This design was run with modified .lib files in place of the original ASAP7 PDK's. Gate delays, capacitances and power were changed (see the excerpt below), so these are not the results of the original ASAP7. The PDK's .lef, .gds and wire RC files are unchanged.

==> src/rtl/arilla_bus_stall_gen.sv <==
// Generates the arilla bus `available` signal in one of four selectable stall modes:
// ready, periodic duty, LFSR random, or per-request wait states. Also has a liveness watchdog.
//
// state    | meaning
// ---------+-----------------------------------------------------------
// PH_HIGH  | periodic: available high phase (also the restart state)
// PH_LOW   | periodic: available low phase
// PH_IDLE  | wait-state: no stall in progress, accepting requests
// PH_STALL | wait-state: holding available low for cfg_wait cycles
module arilla_bus_stall_gen #(
    parameter int          CountWidth  = 8,
    parameter int          LfsrWidth   = 16,
    parameter logic [31:0] LfsrSeed    = 32'h0000_ACE1,
    parameter int          DefaultMode = 1,
    parameter int          DefaultHi   = 4,
    parameter int          DefaultLo   = 4,
    parameter int          StatWidth   = 32
) (
    input  logic                  clk,
    input  logic                  rst,
    input  logic                  cfg_load,
    input  logic [1:0]            cfg_mode,
    input  logic [CountWidth-1:0] cfg_hi,
    input  logic [CountWidth-1:0] cfg_lo,
    input  logic [7:0]            cfg_threshold,
    input  logic [CountWidth-1:0] cfg_wait,
    input  logic [CountWidth-1:0] cfg_max_stall,
    input  logic                  req,
    output logic                  available,
    output logic [StatWidth-1:0]  stall_count,
    output logic                  watchdog_hit
);

    typedef enum logic [1:0] {
        PH_HIGH  = 2'd0,
        PH_LOW   = 2'd1,
        PH_IDLE  = 2'd2,
        PH_STALL = 2'd3
    } phase_t;

    localparam logic [1:0] ModeReady    = 2'd0;
    localparam logic [1:0] ModePeriodic = 2'd1;
    localparam logic [1:0] ModeRandom   = 2'd2;
    localparam logic [1:0] ModeWait     = 2'd3;

    localparam logic [LfsrWidth-1:0] Taps =
        (LfsrWidth == 32) ? LfsrWidth'(32'h8020_0003) : LfsrWidth'(32'h0000_B400);
    localparam logic [LfsrWidth-1:0] SeedRaw = LfsrWidth'(LfsrSeed);
    // An all-zero Galois LFSR never leaves zero, so a zero seed is promoted to 1.
    localparam logic [LfsrWidth-1:0] SeedEff = (SeedRaw == '0) ? LfsrWidth'(1) : SeedRaw;

    logic [1:0]            mode_q;
    logic [CountWidth-1:0] hi_q;
    logic [CountWidth-1:0] lo_q;
    logic [7:0]            thr_q;
    logic [CountWidth-1:0] wait_q;
    logic [CountWidth-1:0] max_stall_q;

    phase_t                phase_q;
    phase_t                phase_d;
    logic [CountWidth-1:0] cnt_q;
    logic [CountWidth-1:0] cnt_d;
    logic [CountWidth:0]   cnt_inc;
    logic [CountWidth-1:0] run_q;
    logic [CountWidth-1:0] run_next;
    logic [LfsrWidth-1:0]  lfsr_q;
    logic [LfsrWidth-1:0]  lfsr_next;
    logic                  mode_avail;
    logic                  wd_fire;
    logic                  avail_d;

    always_ff @(posedge clk) begin
        if (rst) begin
            mode_q       <= 2'(DefaultMode);
            hi_q         <= CountWidth'(DefaultHi);
            lo_q         <= CountWidth'(DefaultLo);
            thr_q        <= '0;
            wait_q       <= '0;
            max_stall_q  <= '0;
            phase_q      <= PH_HIGH;
            cnt_q        <= '0;
            run_q        <= '0;
            lfsr_q       <= SeedEff;
            available    <= 1'b1;
            watchdog_hit <= 1'b0;
            stall_count  <= '0;
        end else begin
            lfsr_q <= lfsr_next;
            if (!available && !(&stall_count)) begin
                stall_count <= stall_count + StatWidth'(1);
            end
            if (cfg_load) begin
                mode_q       <= cfg_mode;
                hi_q         <= cfg_hi;
                lo_q         <= cfg_lo;
                thr_q        <= cfg_threshold;
                wait_q       <= cfg_wait;
                max_stall_q  <= cfg_max_stall;
                phase_q      <= PH_HIGH;
                cnt_q        <= '0;
                run_q        <= '0;
                available    <= 1'b1;
                watchdog_hit <= 1'b0;
            end else begin
                phase_q      <= phase_d;
                cnt_q        <= cnt_d;
                run_q        <= run_next;
                available    <= avail_d;
                watchdog_hit <= wd_fire;
            end
        end
    end

    always_comb begin
        lfsr_next = {1'b0, lfsr_q[LfsrWidth-1:1]} ^ (lfsr_q[0] ? Taps : '0);

        run_next = '0;
        if (!available) begin
            run_next = (&run_q) ? run_q : run_q + CountWidth'(1);
        end
        wd_fire = (max_stall_q != '0) && (run_next >= max_stall_q);

        cnt_inc    = {1'b0, cnt_q} + (CountWidth + 1)'(1);
        phase_d    = phase_q;
        cnt_d      = cnt_q;
        mode_avail = 1'b1;

        case (mode_q)
            ModeReady: begin
                mode_avail = 1'b1;
            end
            ModePeriodic: begin
                // Zero-length phases are skipped; with both zero we stay high.
                if (phase_q == PH_LOW) begin
                    if (cnt_inc < {1'b0, lo_q}) begin
                        cnt_d      = cnt_inc[CountWidth-1:0];
                        mode_avail = 1'b0;
                    end else if (hi_q != '0) begin
                        phase_d    = PH_HIGH;
                        cnt_d      = '0;
                        mode_avail = 1'b1;
                    end else begin
                        cnt_d      = '0;
                        mode_avail = 1'b0;
                    end
                end else begin
                    if (cnt_inc < {1'b0, hi_q}) begin
                        phase_d    = PH_HIGH;
                        cnt_d      = cnt_inc[CountWidth-1:0];
                        mode_avail = 1'b1;
                    end else if (lo_q != '0) begin
                        phase_d    = PH_LOW;
                        cnt_d      = '0;
                        mode_avail = 1'b0;
                    end else begin
                        phase_d    = PH_HIGH;
                        cnt_d      = '0;
                        mode_avail = 1'b1;
                    end
                end
            end
            ModeRandom: begin
                mode_avail = (lfsr_next[7:0] >= thr_q);
            end
            ModeWait: begin
                // A watchdog-forced cycle still advances the stall count.
                if (phase_q == PH_STALL) begin
                    if (cnt_inc < {1'b0, wait_q}) begin
                        cnt_d      = cnt_inc[CountWidth-1:0];
                        mode_avail = 1'b0;
                    end else begin
                        phase_d    = PH_IDLE;
                        cnt_d      = '0;
                        mode_avail = 1'b1;
                    end
                end else if (available && req && (wait_q != '0)) begin
                    phase_d    = PH_STALL;
                    cnt_d      = '0;
                    mode_avail = 1'b0;
                end else begin
                    phase_d    = PH_IDLE;
                    cnt_d      = '0;
                    mode_avail = 1'b1;
                end
            end
            default: begin
                mode_avail = 1'b1;
            end
        endcase

        avail_d = mode_avail | wd_fire;
    end

endmodule

==> config.mk <==
export PLATFORM = asap7
export DESIGN_NAME = arilla_bus_stall_gen
export DESIGN_NICKNAME = d
export VERILOG_FILES = /design/src/rtl/arilla_bus_stall_gen.sv
export SDC_FILE = /design/constraint.sdc
export NUM_CORES = 1
export LEC_CHECK = 0
export BUFFER_PORTS_ARGS = -buffer_cell BUFx2_ASAP7_75t_R
export CORE_ASPECT_RATIO = 1.4
export CORE_UTILIZATION = 40
export CORNER = TC
export CTS_BUF_LIST = BUFx4_ASAP7_75t_R
export CTS_CLUSTER_SIZE = 25
export DETAILED_ROUTE_END_ITERATION = 12
export PLACE_DENSITY = 0.58
export SLEW_MARGIN = 20
export SYNTH_ARGS = -nofsm -noshare
export SYNTH_HDL_FRONTEND = slang
export SYNTH_SLANG_ARGS = --single-unit
export TC_NLDM_LIB_FILES = /design/modified/asap7sc7p5t_AO_RVT_TT_nldm_211120.lib /design/modified/asap7sc7p5t_INVBUF_RVT_TT_nldm_220122.lib /design/modified/asap7sc7p5t_OA_RVT_TT_nldm_211120.lib /design/modified/asap7sc7p5t_SIMPLE_RVT_TT_nldm_211120.lib /design/modified/asap7sc7p5t_SEQ_RVT_TT_nldm_220123.lib
==> constraint.sdc <==
# times in ps, capacitances in fF
create_clock -name clk -period 587 [get_ports clk]
set_clock_uncertainty 10 [all_clocks]
set_input_delay 88.05 -clock clk [delete_from_list [all_inputs] [get_ports clk]]
set_output_delay 88.05 -clock clk [all_outputs]
set_load 1 [all_outputs]
==> asap7_excerpts/config.mk <==
# Excerpt of asap7/config.mk
# The design's config.mk overrides what is set with ?=.
export DONT_USE_CELLS          = *x1p*_ASAP7* *xp*_ASAP7*
export DONT_USE_CELLS          += SDF* ICG*
export IO_PLACER_H             ?= M4
export IO_PLACER_V             ?= M5
export PLACE_DENSITY ?= 0.60
export MIN_ROUTING_LAYER       ?= M2
export MIN_CLK_ROUTING_LAYER   ?= M4
export MAX_ROUTING_LAYER       ?= M7
==> asap7_excerpts/tech.lef <==
# Excerpt of asap7/lef/asap7_tech_1x_201209.lef
LAYER M2
  TYPE ROUTING ;
  DIRECTION HORIZONTAL ;
  WIDTH 0.018 ;
  PITCH 0.045 0.036 ;
END M2
LAYER M3
  TYPE ROUTING ;
  DIRECTION VERTICAL ;
  PITCH 0.036 ;
  WIDTH 0.018 ;
END M3
LAYER M4
  TYPE ROUTING ;
  DIRECTION HORIZONTAL ;
  PITCH 0.048 ;
  WIDTH 0.024 ;
END M4
LAYER M5
  TYPE ROUTING ;
  DIRECTION VERTICAL ;
  PITCH 0.048 ;
  WIDTH 0.024 ;
END M5
LAYER M6
  TYPE ROUTING ;
  DIRECTION HORIZONTAL ;
  PITCH 0.064 ;
  WIDTH 0.032 ;
END M6
LAYER M7
  TYPE ROUTING ;
  DIRECTION VERTICAL ;
  PITCH 0.064 ;
  WIDTH 0.032 ;
  TYPE ROUTING ;
  DIRECTION VERTICAL ;
END M7
# Excerpt of asap7/lef/asap7sc7p5t_28_R_1x_220121a.lef
SITE asap7sc7p5t
  CLASS CORE ;
  SIZE 0.054 BY 0.270 ;
END asap7sc7p5t
==> asap7_excerpts/setRC.tcl <==
# Excerpt of asap7/setRC.tcl
# Resistance in kohm and capacitance in fF, per um of wire. Final timing uses extracted values instead.
set_layer_rc -layer M2 -resistance 4.62311E-02 -capacitance 1.84542E-01
set_layer_rc -layer M3 -resistance 3.63251E-02 -capacitance 1.53955E-01
set_layer_rc -layer M4 -resistance 2.03083E-02 -capacitance 1.89434E-01
set_layer_rc -layer M5 -resistance 1.93005E-02 -capacitance 1.71593E-01
set_layer_rc -layer M6 -resistance 1.18619E-02 -capacitance 1.76146E-01
set_layer_rc -layer M7 -resistance 1.25311E-02 -capacitance 1.47030E-01
set_wire_rc -signal -resistance 3.23151E-02 -capacitance 1.73323E-01
set_wire_rc -clock -resistance 5.13971E-02 -capacitance 1.44549E-01
==> asap7_excerpts/modified/cells.lib <==
/* modified .lib: these are not the original PDK's values */
/* An excerpt, not the whole library; the values are the modified ones that the flow read. It holds,
   for a selection of cell families, the type with the most instances after synthesis of run 1. Some
   cells of the worst setup path after layout of run 1 are included. Some of that path's arcs have
   their delay table, with only the index points near the path's slews and loads. Of an arc's
   conditions, only those that set its delay on the path are kept. Further tables are examples, with
   their first few index points only. All files have the units and conditions of the first. Other
   cells, attributes and tables are omitted. */
/* /design/modified/asap7sc7p5t_AO_RVT_TT_nldm_211120.lib (modified) */
library (asap7sc7p5t_AO_RVT_TT_nldm_211120) {
  delay_model : table_lookup;
  capacitive_load_unit (1,ff);
  leakage_power_unit : "1pW";
  time_unit : "1ps";
  voltage_unit : "1V";
  input_threshold_pct_fall : 50;
  input_threshold_pct_rise : 50;
  nom_voltage : 0.7;
  output_threshold_pct_fall : 50;
  output_threshold_pct_rise : 50;
  slew_lower_threshold_pct_fall : 10;
  slew_lower_threshold_pct_rise : 10;
  slew_upper_threshold_pct_fall : 90;
  slew_upper_threshold_pct_rise : 90;
  lu_table_template (delay_template_7x7_x1) {
    variable_1 : input_net_transition;
    variable_2 : total_output_net_capacitance;
  }
  cell (AO21x1_ASAP7_75t_R) {
    area : 0.08748;
    leakage_power () {
      value : 172.293;
    }
    pin (Y) {
      direction : output;
      function : "(A1 * A2) + (B)";
    }
    pin (A1) {
      direction : input;
      capacitance : 0.67835;
    }
    pin (A2) {
      direction : input;
      capacitance : 0.695424;
    }
    pin (B) {
      direction : input;
      capacitance : 0.696299;
    }
  }
  cell (AO32x1_ASAP7_75t_R) {
    area : 0.11664;
    pin (Y) {
      direction : output;
      function : "(A1 * A2 * A3) + (B1 * B2)";
      timing () {
        related_pin : "B2";
        timing_sense : positive_unate;
        timing_type : combinational;
        when : "(A1 * A2 * !A3 * B1)";
        cell_rise (delay_template_7x7_x1) {
          index_1 ("5, 10, 20");
          index_2 ("0.72, 1.44");
          values ( \
            "16.7954, 19.7148", \
            "17.626, 20.5511", \
            "19.2955, 22.217" \
          );
        }
      }
    }
    pin (A1) {
      direction : input;
      capacitance : 0.612927;
    }
    pin (A2) {
      direction : input;
      capacitance : 0.508584;
    }
    pin (A3) {
      direction : input;
      capacitance : 0.567699;
    }
    pin (B1) {
      direction : input;
      capacitance : 0.540522;
    }
    pin (B2) {
      direction : input;
      capacitance : 0.489382;
    }
  }
}
/* /design/modified/asap7sc7p5t_INVBUF_RVT_TT_nldm_220122.lib (modified) */
library (asap7sc7p5t_INVBUF_RVT_TT_nldm_211120) {
  lu_table_template (delay_template_7x7_x1) {
    variable_1 : input_net_transition;
    variable_2 : total_output_net_capacitance;
  }
  cell (BUFx2_ASAP7_75t_R) {
    area : 0.0729;
    leakage_power () {
      value : 275.581;
    }
    pin (Y) {
      direction : output;
      function : "A";
      timing () {
        related_pin : "A";
        timing_sense : positive_unate;
        timing_type : combinational;
        cell_rise (delay_template_7x7_x1) {
          index_1 ("5, 10, 20");
          index_2 ("1.44, 2.88, 5.76");
          values ( \
            "19.71, 23.5689, 30.5227", \
            "21.7789, 25.5568, 32.638", \
            "25.5389, 29.3422, 36.2654" \
          );
        }
      }
    }
    pin (A) {
      direction : input;
      capacitance : 0.523593;
    }
  }
  cell (INVx1_ASAP7_75t_R) {
    area : 0.04374;
    leakage_power () {
      value : 67.018;
    }
    pin (Y) {
      direction : output;
      function : "!A";
      timing () {
        related_pin : "A";
        timing_sense : negative_unate;
        timing_type : combinational;
        cell_rise (delay_template_7x7_x1) {
          index_1 ("5, 10, 20");
          index_2 ("0.72, 1.44");
          values ( \
            "5.59479, 7.97141", \
            "7.04648, 9.40888", \
            "9.39049, 12.3676" \
          );
        }
      }
    }
    pin (A) {
      direction : input;
      capacitance : 0.681921;
    }
  }
}
/* /design/modified/asap7sc7p5t_OA_RVT_TT_nldm_211120.lib (modified) */
library (asap7sc7p5t_OA_RVT_TT_nldm_211120) {
  lu_table_template (delay_template_7x7_x1) {
    variable_1 : input_net_transition;
    variable_2 : total_output_net_capacitance;
  }
  power_lut_template (power_template_7x7_x1) {
    variable_1 : input_transition_time;
    variable_2 : total_output_net_capacitance;
  }
  cell (OA211x2_ASAP7_75t_R) {
    area : 0.11664;
    leakage_power () {
      value : 226.578;
    }
    pin (Y) {
      direction : output;
      function : "(A1 * B * C) + (A2 * B * C)";
      timing () {
        related_pin : "B";
        timing_sense : positive_unate;
        timing_type : combinational;
        when : "(A1 * A2 * C)";
        cell_fall (delay_template_7x7_x1) {
          index_1 ("5, 10");
          index_2 ("1.44, 2.88");
          values ( \
            "33.6864, 37.5351", \
            "35.362, 39.243" \
          );
        }
      }
      internal_power () {
        related_pin : "C";
        when : "(!A1 * A2 * B)";
        rise_power (power_template_7x7_x1) {
          index_1 ("5, 10, 20");
          index_2 ("1.44, 2.88, 5.76");
          values ( \
            "0.215292, 0.222364, 0.231399", \
            "0.213037, 0.220268, 0.229924", \
            "0.211431, 0.218108, 0.227183" \
          );
        }
      }
    }
    pin (A1) {
      direction : input;
      capacitance : 0.419759;
    }
    pin (A2) {
      direction : input;
      capacitance : 0.444541;
    }
    pin (B) {
      direction : input;
      capacitance : 0.338678;
    }
    pin (C) {
      direction : input;
      capacitance : 0.34783;
    }
  }
}
/* /design/modified/asap7sc7p5t_SIMPLE_RVT_TT_nldm_211120.lib (modified) */
library (asap7sc7p5t_SIMPLE_RVT_TT_nldm_211120) {
  lu_table_template (delay_template_7x7_x1) {
    variable_1 : input_net_transition;
    variable_2 : total_output_net_capacitance;
  }
  power_lut_template (power_template_7x7_x1) {
    variable_1 : input_transition_time;
    variable_2 : total_output_net_capacitance;
  }
  cell (AND3x1_ASAP7_75t_R) {
    area : 0.08748;
    leakage_power () {
      value : 137.034;
    }
    pin (Y) {
      direction : output;
      function : "(A * B * C)";
    }
    pin (A) {
      direction : input;
      capacitance : 0.507189;
    }
    pin (B) {
      direction : input;
      capacitance : 0.475593;
    }
    pin (C) {
      direction : input;
      capacitance : 0.474969;
    }
  }
  cell (AND4x2_ASAP7_75t_R) {
    area : 0.11664;
    pin (Y) {
      direction : output;
      function : "(A * B * C * D)";
      timing () {
        related_pin : "D";
        timing_sense : positive_unate;
        timing_type : combinational;
        cell_rise (delay_template_7x7_x1) {
          index_1 ("40, 80");
          index_2 ("1.44, 2.88");
          values ( \
            "45.6469, 50.9098", \
            "50.4437, 55.8393" \
          );
        }
      }
    }
    pin (A) {
      direction : input;
      capacitance : 0.510928;
    }
    pin (B) {
      direction : input;
      capacitance : 0.473993;
    }
    pin (C) {
      direction : input;
      capacitance : 0.471867;
    }
    pin (D) {
      direction : input;
      capacitance : 0.486602;
    }
  }
  cell (MAJx2_ASAP7_75t_R) {
    area : 0.13122;
    leakage_power () {
      value : 414.913;
    }
    pin (Y) {
      direction : output;
      function : "(A * B) + (A * C) + (B * C)";
      timing () {
        related_pin : "A";
        timing_sense : positive_unate;
        timing_type : combinational;
        cell_rise (delay_template_7x7_x1) {
          index_1 ("5, 10");
          index_2 ("1.44, 2.88, 5.76");
          values ( \
            "15.2645, 17.9732, 22.5723", \
            "16.3036, 19.0069, 23.6057" \
          );
        }
      }
    }
    pin (A) {
      direction : input;
      capacitance : 0.543832;
    }
    pin (B) {
      direction : input;
      capacitance : 1.02622;
    }
    pin (C) {
      direction : input;
      capacitance : 0.872699;
    }
  }
  cell (NAND2x1_ASAP7_75t_R) {
    area : 0.08748;
    leakage_power () {
      value : 156.925;
    }
    pin (Y) {
      direction : output;
      function : "(!A) + (!B)";
      internal_power () {
        related_pin : "B";
        rise_power (power_template_7x7_x1) {
          index_1 ("5, 10");
          index_2 ("0.72, 1.44, 2.88");
          values ( \
            "0.190017, 0.197576, 0.203698", \
            "0.182542, 0.188464, 0.195314" \
          );
        }
      }
    }
    pin (A) {
      direction : input;
      capacitance : 1.0892;
    }
    pin (B) {
      direction : input;
      capacitance : 1.08936;
    }
  }
  cell (NAND2x2_ASAP7_75t_R) {
    area : 0.1458;
    pin (Y) {
      direction : output;
      function : "(!A) + (!B)";
      timing () {
        related_pin : "B";
        timing_sense : negative_unate;
        timing_type : combinational;
        cell_rise (delay_template_7x7_x1) {
          index_1 ("5, 10, 20");
          index_2 ("5.76, 11.52, 23.04");
          values ( \
            "17.054, 28.2668, 50.4574", \
            "18.6457, 29.895, 52.0978", \
            "22.1174, 33.3177, 55.6579" \
          );
        }
      }
    }
    pin (A) {
      direction : input;
      capacitance : 2.11425;
    }
    pin (B) {
      direction : input;
      capacitance : 2.24347;
    }
  }
  cell (NOR2x1_ASAP7_75t_R) {
    area : 0.08748;
    leakage_power () {
      value : 109.144;
    }
    pin (Y) {
      direction : output;
      function : "(!A * !B)";
      timing () {
        related_pin : "A";
        timing_sense : negative_unate;
        timing_type : combinational;
        cell_rise (delay_template_7x7_x1) {
          index_1 ("5, 10, 20");
          index_2 ("0.72, 1.44");
          values ( \
            "8.45149, 11.0064", \
            "9.82071, 12.3957", \
            "11.9946, 14.86" \
          );
        }
      }
    }
    pin (A) {
      direction : input;
      capacitance : 1.27173;
    }
    pin (B) {
      direction : input;
      capacitance : 1.29182;
    }
  }
  cell (OR3x1_ASAP7_75t_R) {
    area : 0.08748;
    leakage_power () {
      value : 168.925;
    }
    pin (Y) {
      direction : output;
      function : "(A) + (B) + (C)";
    }
    pin (A) {
      direction : input;
      capacitance : 0.514613;
    }
    pin (B) {
      direction : input;
      capacitance : 0.481164;
    }
    pin (C) {
      direction : input;
      capacitance : 0.481413;
    }
  }
  cell (OR5x1_ASAP7_75t_R) {
    area : 0.11664;
    pin (Y) {
      direction : output;
      function : "(A) + (B) + (C) + (D) + (E)";
      timing () {
        related_pin : "B";
        timing_sense : positive_unate;
        timing_type : combinational;
        cell_fall (delay_template_7x7_x1) {
          index_1 ("20, 40, 80");
          index_2 ("1.44, 2.88, 5.76");
          values ( \
            "34.5708, 39.7893, 48.3369", \
            "37.6853, 42.8994, 51.4432", \
            "43.3903, 48.8015, 57.5039" \
          );
        }
      }
    }
    pin (A) {
      direction : input;
      capacitance : 0.449495;
    }
    pin (B) {
      direction : input;
      capacitance : 0.40861;
    }
    pin (C) {
      direction : input;
      capacitance : 0.407165;
    }
    pin (D) {
      direction : input;
      capacitance : 0.407713;
    }
    pin (E) {
      direction : input;
      capacitance : 0.440171;
    }
  }
  cell (XNOR2x2_ASAP7_75t_R) {
    area : 0.16038;
    leakage_power () {
      value : 338.248;
    }
    pin (Y) {
      direction : output;
      function : "(A * B) + (!A * !B)";
      timing () {
        related_pin : "A";
        timing_sense : positive_unate;
        timing_type : combinational;
        when : "B";
        cell_rise (delay_template_7x7_x1) {
          index_1 ("5, 10");
          index_2 ("1.44, 2.88");
          values ( \
            "19.2159, 22.4589", \
            "20.2291, 23.4716" \
          );
        }
      }
    }
    pin (A) {
      direction : input;
      capacitance : 1.14773;
    }
    pin (B) {
      direction : input;
      capacitance : 1.10961;
    }
  }
}
/* /design/modified/asap7sc7p5t_SEQ_RVT_TT_nldm_220123.lib (modified) */
library (asap7sc7p5t_SEQ_RVT_TT_nldm_220123) {
  lu_table_template (delay_template_7x7) {
    variable_1 : input_net_transition;
    variable_2 : total_output_net_capacitance;
  }
  power_lut_template (passive_power_template_7x1) {
    variable_1 : input_transition_time;
  }
  cell (DFFHQNx1_ASAP7_75t_R) {
    area : 0.2916;
    leakage_power () {
      value : 436.5;
    }
    pin (QN) {
      direction : output;
      function : "IQN";
      timing () {
        related_pin : "CLK";
        timing_sense : non_unate;
        timing_type : rising_edge;
        cell_fall (delay_template_7x7) {
          index_1 ("20, 40, 80, 160");
          index_2 ("5.76, 11.52");
          values ( \
            "51.1773, 65.0019", \
            "54.9494, 68.7842", \
            "60.141, 73.97", \
            "67.13, 80.9695" \
          );
        }
      }
    }
    pin (CLK) {
      direction : input;
      capacitance : 0.59342;
      internal_power () {
        when : "(!D * !QN)";
        fall_power (passive_power_template_7x1) {
          index_1 ("5, 10");
          values ( \
            "0.654174, 0.650262" \
          );
        }
      }
    }
    pin (D) {
      direction : input;
      capacitance : 0.698528;
    }
    ff (IQN,IQNN) {
      clocked_on : "CLK";
      next_state : "!D";
    }
  }
}
# results with the modified .lib
# Word level (Yosys, flattened, before mapping)
# Cells that the tools add are included.
[classes]
n_shift = 0
mul = 0
magnitude_cmp = 5
eq_ne = 8
div_mod_pow = 0
n_bitwise = 2
reduce_logical = 16
mux = 27
n_addsub = 3
[ops]
columns = ["operator", "n"]
rows = [
  ["$mux 8", 7],
  ["$add 32x1->32 const B", 1],
  ["$reduce_and 32->1", 1],
  ["$reduce_bool 8->1", 4],
  ["$lt 9x8->1", 3],
  ["$ge 8x8->1", 2],
  ["$mux 16", 1],
  ["$pmux 8 s2", 1],
  ["$xor 15x16->16", 1],
  ["$mux 1", 11],
  ["$mux 2", 5],
  ["$add 8x1->9 const B", 1],
  ["$ne 3x3->1 const B", 3],
  ["$add 8x1->8 const B", 1],
  ["$reduce_and 8->1", 1],
  ["$eq 2x2->1 const B", 3],
  ["$eq 2x1->1 const B", 2],
  ["$logic_and 1x1->1", 4],
  ["$pmux 1 s4", 1],
  ["$pmux 2 s2", 1],
  ["$reduce_and 4->1", 1],
  ["$logic_not 1->1", 2],
  ["$logic_not 2->1", 1],
  ["$reduce_bool 2->1", 1],
  ["other kinds (2)", 2],
]
[totals]
ram_bits = 0
latchBits = 0
in_bits = 46
output_inout_bits = 34
mem_count = 0
mem_bits_ro = 0
regBits = 110

# Logic depth before layout (Yosys ltp)
# Gate-level depths: netlist of run 1.
[depth]
depth_word = 6
depth_mapped = 11
ltp_nobuf = 8

# Least setup slack after synthesis of run 1
# OpenSTA, ideal clock, no wires.
[synth_timing]
path_kind = "reg2reg"
startpoint = "register cnt_q[0]"
endpoint = "register cnt_q[1]"
path_slack_ps = 255.9
arrival_ps = 311.9
n_path_buf = 3
stages_incl_launch_ff = 12
period_less_slack_ps = 331.1
path_cell_list = "DFFHQNx1 -> BUFx6f -> OR5x1 -> BUFx6f -> OR3x1 -> AO33x2 -> OA211x2 -> AO211x2 -> NAND2x2 -> OA21x2 -> OA211x2 -> BUFx6f"
[synth_between]
elab_chain_len = 5
[synth_rtl]
columns = ["element", "line", "source"]
rows = [
  ["from (decl)", "61", "logic [CountWidth-1:0] cnt_q;"],
  ["from (signal assigned)", "106", "cnt_q <= cnt_d;"],
  ["$add 8x1->9 (*)", "123", "cnt_inc = {1'b0, cnt_q} + (CountWidth + 1)'(1);"],
  ["$lt 9x8->1, on equally long branches", "168, 135, 147", ""],
  ["$mux 8, on equally long branches", "168, 135, 147", ""],
  ["$mux 8, on equally long branches", "167, 134", ""],
  ["$pmux 8 s2 (*)", "128", "case (mode_q)"],
]
# Mark *: on every way between the ends. The rest lies on a longest branch, timed or not.
# A chain may end at the register's enable or synchronous reset.

# Final worst setup path of run 1
[layout_timing]
startpoint = "register cnt_q[1]"
endpoint = "register cnt_q[0]"
# Same word-level chain as after synthesis.

# Cells and area after synthesis of run 1, for the excerpt's cell types
[synth_cells_by_type]
columns = ["lib_cell", "n", "total_area_um2"]
rows = [
  ["DFFHQNx1", 110, 32.076],
  ["NAND2x1", 72, 6.299],
  ["BUFx2", 65, 4.738],
  ["INVx1", 65, 2.843],
  ["OA211x2", 54, 6.299],
  ["AND3x1", 35, 3.062],
  ["OR3x1", 28, 2.449],
  ["AO21x1", 27, 2.362],
  ["NOR2x1", 16, 1.400],
  ["XNOR2x2", 14, 2.245],
  ["AO32x1", 10, 1.166],
  ["OR5x1", 7, 0.816],
  ["MAJx2", 5, 0.656],
  ["NAND2x2", 1, 0.146],
  ["AND4x2", 1, 0.117],
  ["other types (25)", 150, 17.729],
  ["all cells", 660, 84.404],
]

# Slew, load and delay along the final worst setup path of run 1
# Extracted parasitics: loads include the wires, and delays are computed at the effective capacitance, not at the whole load.
[layout_path_start]
path_kind = "reg2reg"
launch_clock_arrival_ps = 81.6
[layout_arcs]
columns = ["lib_cell", "pins", "edges", "input_wire_delay_ps", "input_transition_ps", "load_fF", "cell_delay_ps", "t_out_ps"]
rows = [
  ["DFFHQNx1", "CLK->QN", "rise->fall", 0.0, 41.4, 8.84, 62.1, 143.7],
  ["OR5x1", "B->Y", "fall->fall", 0.9, 51.5, 5.26, 51.3, 195.9],
  ["OR3x1", "C->Y", "fall->fall", 0.4, 36.0, 3.88, 33.8, 230.2],
  ["AO33x2", "A2->Y", "fall->fall", 0.2, 24.8, 0.46, 31.4, 261.8],
  ["OA211x2", "B->Y", "fall->fall", 0.0, 8.9, 1.07, 34.0, 295.8],
  ["AO211x2", "B->Y", "fall->fall", 0.1, 13.4, 2.89, 21.6, 317.5],
  ["NAND2x2", "B->Y", "fall->rise", 0.2, 11.8, 7.43, 22.0, 339.7],
  ["AND4x2", "D->Y", "rise->rise", 1.2, 43.4, 0.51, 42.6, 383.5],
  ["AO32x1", "B2->Y", "rise->rise", 0.0, 15.5, 0.85, 19.1, 402.6],
]
[layout_capture]
arrival_ps = 402.6
required_time_ps = 650.1
path_slack_ps = 247.5

# results with the modified .lib
==> results of run 1 <==
[state kept, by name, summed over array words and instances, names as in the netlist]
signal and count:
mode_q 2, phase_q 2, hi_q 8, stall_count 32
available 1, lfsr_q 16, max_stall_q 8, lo_q 8
watchdog_hit 1, wait_q 8, cnt_q 8, run_q 8
thr_q 8
[cell usage in the layout, fill, tap and decap left out, types with 17 or more instances in the layout]
| master | instances |
|---|---|
| DFFHQNx1 | 110 |
| BUFx2 | 79 |
| NAND2x1 | 72 |
| INVx1 | 64 |
| OA211x2 | 54 |
| AND3x1 | 35 |
| AND2x2 | 30 |
| OR3x1 | 28 |
| AO21x1 | 27 |
| OR2x2 | 17 |
[metrics by stage]
step	area (um2)	utilization
after floorplan	84.4	-
after global placement	88.1	0.424
after detailed placement	88.1	0.424
after CTS	90.4	0.435
after global routing	90.4	0.435
final	90.4	0.435
[logic make-up (layout without fill, tap and decap cells)]
| logic type | count (synthesis) | count (layout) | synth area share |
|---|---|---|---|
| and+or+nand+nor | 239 | 239 | 0.263 |
| AOI/OAI and AO/OA | 145 | 145 | 0.206 |
| xor gates and xnor gates | 20 | 20 | 0.0380 |
| DFF | 110 | 110 | 0.380 |
| adders and majority gates | 5 | 5 | 0.00777 |
| buffers and inverters | 141 | 163 | 0.106 |
[path summary, 6_finish.rpt]
| path | cells after the start | slack (ps) | from | to |
|---|---|---|---|---|
| worst max-delay path | 8 | 247 | cnt_q[1]$_SDFFE_PP0P_ | cnt_q[0]$_SDFFE_PP0P_ |
| worst min-delay path | 1 | 21 | lfsr_q[6]$_SDFF_PP1_ | lfsr_q[5]$_SDFF_PP1_ |
| worst max register to register | 8 | 247 | cnt_q[1]$_SDFFE_PP0P_ | cnt_q[0]$_SDFFE_PP0P_ |
| worst min register to register | 1 | 21 | lfsr_q[6]$_SDFF_PP1_ | lfsr_q[5]$_SDFF_PP1_ |
[power groups by stage]
stage                     Combinational, mW  Clock (mW)  Sequential (mW)
after floorplan                      0.0531           0            0.280
after CTS                            0.0527       0.139            0.272
after global routing                 0.0550       0.144            0.273
after global placement               0.0519           0            0.283
after detailed placement             0.0525           0            0.284
final                                0.0524       0.136            0.272
[critical path, delay by kind of cell, from the launching register on]
kind / cells / cell delay (ps)
DFF: 1 / 62
AOI/OAI and AO/OA: 4 / 106
and+or+nand+nor: 4 / 150
[metal layers]
layer  GRT usage  wire length (um)  part of all wire  vias up
M1             -                 -                 -     2284
M2         0.147               612              0.39     2953
M3         0.145               786              0.50      234
M4        0.0236               113             0.073       52
M5        0.0199                44             0.028        0
M6             0                 0                 0        0
M7             0                 0                 0        -
[cell type report]
type,count,area share
inverters,65,0.0316
well taps,126,0.0406
clock buffers,9,0.0102
flip-flops and latches,110,0.355
clock inverters,7,0.0152
multi-input cells,409,0.480
repair buffers,82,0.0673
==> out/results.ini, run 1 <==
[floorplanning]
core_um2=208
core.rowCount=63
die_y_um=19.2
io_pins=80
die_x_um=14.3
fp.dieArea_um2=274
start_util=0.407

[global_route]
first_global_vias=5343
overflow=0
grt_pass1_wl_mm=2.49
track_usage=0.0692
grt_start_max_net_pins=48

[synth]
synth_cells=660
ys_ff_latch=110
syn_nets=706
post-synth-top-count-cell=DFFHQNx1
avgSynthCellArea_um2=0.128
synth_cell_types=40
yosysWarnings=1
synth_top_area_frac=0.380
ys_top_cells_by_count=110 x DFFHQNx1, 72 x NAND2x1, 65 x BUFx2, 65 x INVx1, 54 x OA211x2
ys_seq_area_frac=0.380
yosys-top-cells-area=DFFHQNx1 38%, NAND2x1 7.5%, OA211x2 7.5%, BUFx2 5.6%, AND3x1 3.6%
synth_area_um2=84.4
synth_flop_cell=DFFHQNx1
async_flop_share=0
yosysTopAreaCell=DFFHQNx1

[place]
pre_cts_ws_ps=183
dp_hpwl_mm=1.18
place_inst=792
gp_congestion=0.534
io_buffers=79

[clocking]
ctsRootBufferMaster=BUFx4
cts_buffers=9
insertion_delay_ps=84
cts-resized-gates=0
htreeDepth=3
cts_setup_buffers=0
cts_tree=built
clk_pin_slew_ps=47
clock_sink_count=110
clock_path_buffers=2
postCtsHoldBufs=0

[critical_path]
critPathCaptureType=flip-flop
cp_max_fo=12
path_cells=OR5x1 > OR3x1 > AO33x2 > OA211x2 > AO211x2 > NAND2x2 > AND4x2 > AO32x1
crit_arrival_ps=403
critical_path_required_ps=650
critPathLaunchType=flip-flop
crit_path_max_incr_delay_ps=62
cp_slowest_cell=DFFHQNx1
crit_type=reg2reg

[layout]
final_net_count=723
syn2layout_area_growth_pct=7.10
insertedDiodeCount=0
drive_above_1_share=0.367
fillers=1067
final_cell_count_no_fill=808
multi_input_area_um2=43.4
register_area_um2=32.1

[sta]
fin_ws_ps=247
period_share=0.578
tns_ps=0
slew_viol_final=0
rsz0062_at_grt=false
slew-limit-headroom=0.302
worst_pin_slew_ps=223
setup_violations=0
whs_ps=21.4
hold_viol=0
fin_crit_ps=340
clock.fmax_mhz=2950

[drt]
drc=0
drt-total-wl_mm=1.56
routedWlPerCell_um=1.93
via_per_inst=6.84
drtIter0Drc=155
dr.pass1.iters=3
via_count=5523
ant_nets=0

[power]
combPwrFrac=0.114
power.density_mw_per_mm2=5090
seq_power_share=0.591
switching_share=0.282
switchingPower_uw=130
p_int_uw=330
power.leakage_nw=130
p_total_uw=460
pwr-share-clk=0.295
ir_drop_mv=1.35

[worst_hold_path]
hold_path_class=reg2reg

[run_status]
status=complete, no violations

[flow_run]
maxCapViolCount=0

Power figures use the tool's default switching activity.
==> inputs of run 2 (changes only) <==
clock period = 350 ps   (was 587 ps; I/O delays follow)
# results with the modified .lib
==> run 2 against run 1 <==
Worst setup slack worse by 230 ps. Via count up 6.0%. Utilization up 1.9 points. Largest power group unchanged. Critical path depth unchanged. Die area unchanged. Final area up 4.3%. Largest cell class unchanged. Total power up 72%. Combinational power up 89%. Maximum frequency up 2.4%.
==> out/results.ini, run 2 (synthesis results as in run 1) <==
[critical_path]
ff2ff_setup_slack_ps=18
critical_path_required_ps=414
r2r-end=stall_count[30]$_SDFFE_PP0P_
crit_type=reg2reg
r2r_cells=8
crit_arrival_ps=396
timing.rr.start=stall_count[11]$_SDFFE_PP0P_
critPathLaunchType=flip-flop
cp_max_fo=8
critPathCaptureType=flip-flop

[drt]
dr.pass1.iters=4
drc=0
via_per_inst=6.81
via_count=5855
drtIter0Drc=134
routedWlPerCell_um=1.83
drt-total-wl_mm=1.58
ant_nets=0

[layout]
insertedDiodeCount=0
final_net_count=775
mostFrequentLayoutCells=123 x BUFx2, 110 x DFFHQNx1, 72 x NAND2x1, 64 x INVx1, 54 x OA211x2
largest_register_ffs=32
fillers=1054
top_register=stall_count
syn2layout_area_growth_pct=11.7
multi_input_area_um2=43.4
register_area_um2=32.1
final_common_cell=BUFx2
postLayoutCellArea_um2=94.3
drive_above_1_share=0.411
reg_top3=stall_count (32), lfsr_q (16)

[floorplanning]
io_pins=80
core_um2=208
core.rowCount=63
die_y_um=19.2
fp.dieArea_um2=274
start_util=0.407
die_x_um=14.3

[sta]
period_share=0.948
clock.fmax_mhz=3010
slew-limit-headroom=0.711
tns_ps=0
fin_crit_ps=332
rsz0062_at_grt=false
slew_viol_final=0
setup_violations=0
worst_pin_slew_ps=92.4
hold_viol=0

[place]
gp_congestion=0.552
io_buffers=79
post_dp_cell_area_um2=88.9
dp_hpwl_mm=1.20

[power]
switching_share=0.285
combPwrFrac=0.125
power.leakage_nw=140
p_int_uw=565
power.density_mw_per_mm2=8380
ir_drop_mv=2.50
seq_power_share=0.576
switchingPower_uw=225
pwr-share-clk=0.299

[run_status]
status=complete, no violations

[worst_hold_path]
hold_path_class=in2reg
hp-start=rst
holdPathStages=3
worstHoldEndpoint=stall_count[18]$_SDFFE_PP0P_

[clocking]
clock_sink_count=110
cts_buffers=9
clk_pin_slew_ps=46
insertion_delay_ps=85
cts_setup_buffers=0
cts_tree=built
clock_path_buffers=2
htreeDepth=3
ctsRootBufferMaster=BUFx4

[global_route]
track_usage=0.0702
grt_start_max_net_pins=45
first_global_vias=5671
grt_pass1_wl_mm=2.57
overflow=0

[flow_run]
maxCapViolCount=0

==> run 2: power groups by stage <==
| stage | combinational, mW | sequential (mW) | clock, mW |
|---|---|---|---|
| after floorplan | 0.0889 | 0.470 | 0 |
| after global placement | 0.0897 | 0.475 | 0 |
| after detailed placement | 0.0906 | 0.475 | 0 |
| after CTS | 0.0994 | 0.456 | 0.240 |
| after global routing | 0.104 | 0.457 | 0.251 |
| final | 0.0988 | 0.455 | 0.236 |
==> run 2: per-layer routing <==
metal,global-route usage,vias to the layer above,wire (um)
M7,0,-,0
M6,0,0,0
M5,0.0201,0,43
M4,0.0214,46,111
M3,0.152,274,817
M2,0.146,3147,607
M1,-,2388,-
==> run 2: through the flow <==
step                      cells  power [mW]  hold slack (ps)  worst slack, ps   util
after detailed placement    800       0.565             24.1             24.1  0.428
after global routing        860       0.811             2.64             12.1  0.454
after CTS                   860       0.795             2.62             20.8  0.454
after floorplan             660       0.558             23.2             18.9      -
final                       860       0.790             5.01             18.3  0.454
after global placement      800       0.564             23.7             28.4  0.428
==> run 2: layout make-up <==
type | count | share of cell area
tap | 126 | 0.0390
clock inverter | 7 | 0.0134
inverter | 65 | 0.0303
clock buffer | 9 | 0.00974
timing repair buffer | 134 | 0.107
sequential | 110 | 0.340
multi-input combinational | 409 | 0.460
==> run 2: critical path: stages (launching register included) <==
cell	delay (ps)
DFFHQNx1	51
OR5x1	34
OR5x1	45
NOR2x1	30
NAND3x2	24
OR5x1	47
OR4x1	33
XNOR2x2	25
AND2x2	21
==> run 2: how the worst max path moves through the flow <==
stage	from	end	cells past startpoint
after floorplan	cnt_q[0]$_SDFFE_PP0P_	cnt_q[1]$_SDFFE_PP0P_	11
after global placement	stall_count[11]$_SDFFE_PP0P_	stall_count[30]$_SDFFE_PP0P_	8
after detailed placement	stall_count[11]$_SDFFE_PP0P_	stall_count[30]$_SDFFE_PP0P_	8
after CTS	stall_count[11]$_SDFFE_PP0P_	stall_count[30]$_SDFFE_PP0P_	8
after global routing	stall_count[11]$_SDFFE_PP0P_	stall_count[30]$_SDFFE_PP0P_	8
final	stall_count[11]$_SDFFE_PP0P_	stall_count[30]$_SDFFE_PP0P_	8
==> run 2: timing repair <==
item,4_1_cts,5_1_grt
resized for setup,0,0
hold buffers,44,0
hold endpoints to repair,46,0
==> inputs of run 3 (changes only) <==
CORE_MARGIN = 2   (was not set)
# results with the modified .lib
==> run 3 against run 2 <==
First-iteration DRC count fell by 28%. Critical path depth did not move. Clock-buffer cell count did not move. Die area rose by 26%. Sequential cell count did not move. Utilization fell by 0.22 points. Final cell count fell by 0.23%. Routed wire length rose by 6.2%. Via count rose by 0.12%. Worst hold slack improved by 6.7 ps. Sequential power barely moved. Critical path type unchanged. Largest power group unchanged.
==> out/results.ini, run 3 (synthesis results as in run 1) <==
[floorplanning]
die_y_um=21.2
die_x_um=16.3
fp.dieArea_um2=345
start_util=0.407
core.rowCount=63
io_pins=80
core_um2=208

[drt]
via_count=5862
drc=0
dr.pass1.iters=4
drtIter0Drc=96
ant_nets=0
via_per_inst=6.83
drt-total-wl_mm=1.68
routedWlPerCell_um=1.95

[layout]
register_area_um2=32.1
fillers=1060
largest_register_ffs=32
reg_top3=stall_count (32), lfsr_q (16)
drive_above_1_share=0.410
top_register=stall_count
multi_input_area_um2=43.4
final_common_cell=BUFx2
final_net_count=773
mostFrequentLayoutCells=123 x BUFx2, 110 x DFFHQNx1, 72 x NAND2x1, 64 x INVx1, 54 x OA211x2
syn2layout_area_growth_pct=11.2
insertedDiodeCount=0

[global_route]
overflow=0
grt_pass1_wl_mm=2.70
grt_start_max_net_pins=77
first_global_vias=5715
track_usage=0.0590

[critical_path]
r2r-end=stall_count[30]$_SDFFE_PP0P_
cp_common_cell=OR5x1
critPathLaunchType=flip-flop
crit_path_max_incr_delay_ps=50
path_cells=OR5x1 > OR5x1 > NOR2x1 > NAND3x2 > OR5x1 > OR4x1 > XNOR2x2 > AND2x2
ff2ff_setup_slack_ps=20
timing.rr.start=stall_count[11]$_SDFFE_PP0P_
cp_slowest_cell=DFFHQNx1
crit_type=reg2reg
r2r_cells=8
critPathCaptureType=flip-flop
cp_max_fo=8
critical_path_required_ps=413
crit_arrival_ps=393

[worst_hold_path]
hold_path_class=in2reg
holdPathStages=3
hp-start=cfg_max_stall[3]
worstHoldEndpoint=max_stall_q[3]$_SDFFE_PP0P_

[place]
gp_congestion=0.532
io_buffers=79
dp_hpwl_mm=1.27

[sta]
rsz0062_at_grt=false
clock.fmax_mhz=3030
period_share=0.943
setup_violations=0
hold_viol=0
fin_crit_ps=330
whs_ps=11.7
tns_ps=0
worst_pin_slew_ps=134
slew_viol_final=0
slew-limit-headroom=0.581

[power]
power.density_mw_per_mm2=8210
ir_drop_mv=2.38
power.leakage_nw=139

[clocking]
cts-resized-gates=0
clock_sink_count=110
cts_buffers=9
clock_path_buffers=2
clk_pin_slew_ps=43
cts_tree=built
insertion_delay_ps=83
ctsRootBufferMaster=BUFx4
htreeDepth=3

[flow_run]
maxCapViolCount=0

[run_status]
status=complete, no violations

==> run 3: worst max-delay path, delay by kind of cell (launching register included) <==
kind / cells / cell delay, ps
XOR/XNOR: 1 / 25
flip-flops: 1 / 50
AND/OR/NAND/NOR: 7 / 232
==> run 3: layout make-up <==
class / count / area share
Clock buffer: 9 / 0.00979
Sequential cell: 110 / 0.342
Clock inverter: 7 / 0.0110
Multi-Input combinational cell: 409 / 0.463
Inverter: 65 / 0.0304
Tap cell: 126 / 0.0391
Timing Repair Buffer: 132 / 0.105
==> run 3: per-stage QoR <==
step           instances  setup slack [ps]  power [mW]  instance area, um2  utilization
3_5_place_dp         798              22.7       0.565                88.7        0.427
3_3_place_gp         798              28.7       0.564                88.7        0.427
2_1_floorplan        660              18.9       0.558                84.4            -
6_report             858              19.8       0.771                93.9        0.452
4_1_cts              858              19.3       0.775                93.9        0.452
5_1_grt              858              10.2       0.793                93.9        0.452
==> run 3: worst max path at each step <==
stage,from,end,slack (ps),cells after the start
2_1_floorplan,cnt_q[0]$_SDFFE_PP0P_,cnt_q[1]$_SDFFE_PP0P_,19,11
3_3_place_gp,stall_count[11]$_SDFFE_PP0P_,stall_count[30]$_SDFFE_PP0P_,29,8
3_5_place_dp,stall_count[11]$_SDFFE_PP0P_,stall_count[30]$_SDFFE_PP0P_,23,8
4_1_cts,stall_count[11]$_SDFFE_PP0P_,stall_count[30]$_SDFFE_PP0P_,19,8
5_1_grt,stall_count[11]$_SDFFE_PP0P_,stall_count[30]$_SDFFE_PP0P_,10,8
6_report,stall_count[11]$_SDFFE_PP0P_,stall_count[30]$_SDFFE_PP0P_,20,8
==> run 3: timing repair <==
item	4_1_cts	5_1_grt
hold endpoints to repair	44	0
setup endpoints to repair	0	0
hold buffers	44	0
setup buffers	0	0
==> run 3: metal layers <==
| layer | global-route usage | vias to the layer above | routed length, um |
|---|---|---|---|
| M1 | - | 2384 | - |
| M2 | 0.116 | 3152 | 604 |
| M3 | 0.126 | 263 | 866 |
| M4 | 0.0211 | 61 | 138 |
| M5 | 0.0221 | 2 | 67 |
| M6 | 0 | 0 | 0 |
| M7 | 0 | - | 0 |
==> run 3: power by group <==
group          total [mW]  switching, mW  internal, mW
registers           0.456         0.0189         0.437
clock network       0.217          0.154        0.0631
logic              0.0985         0.0406        0.0578
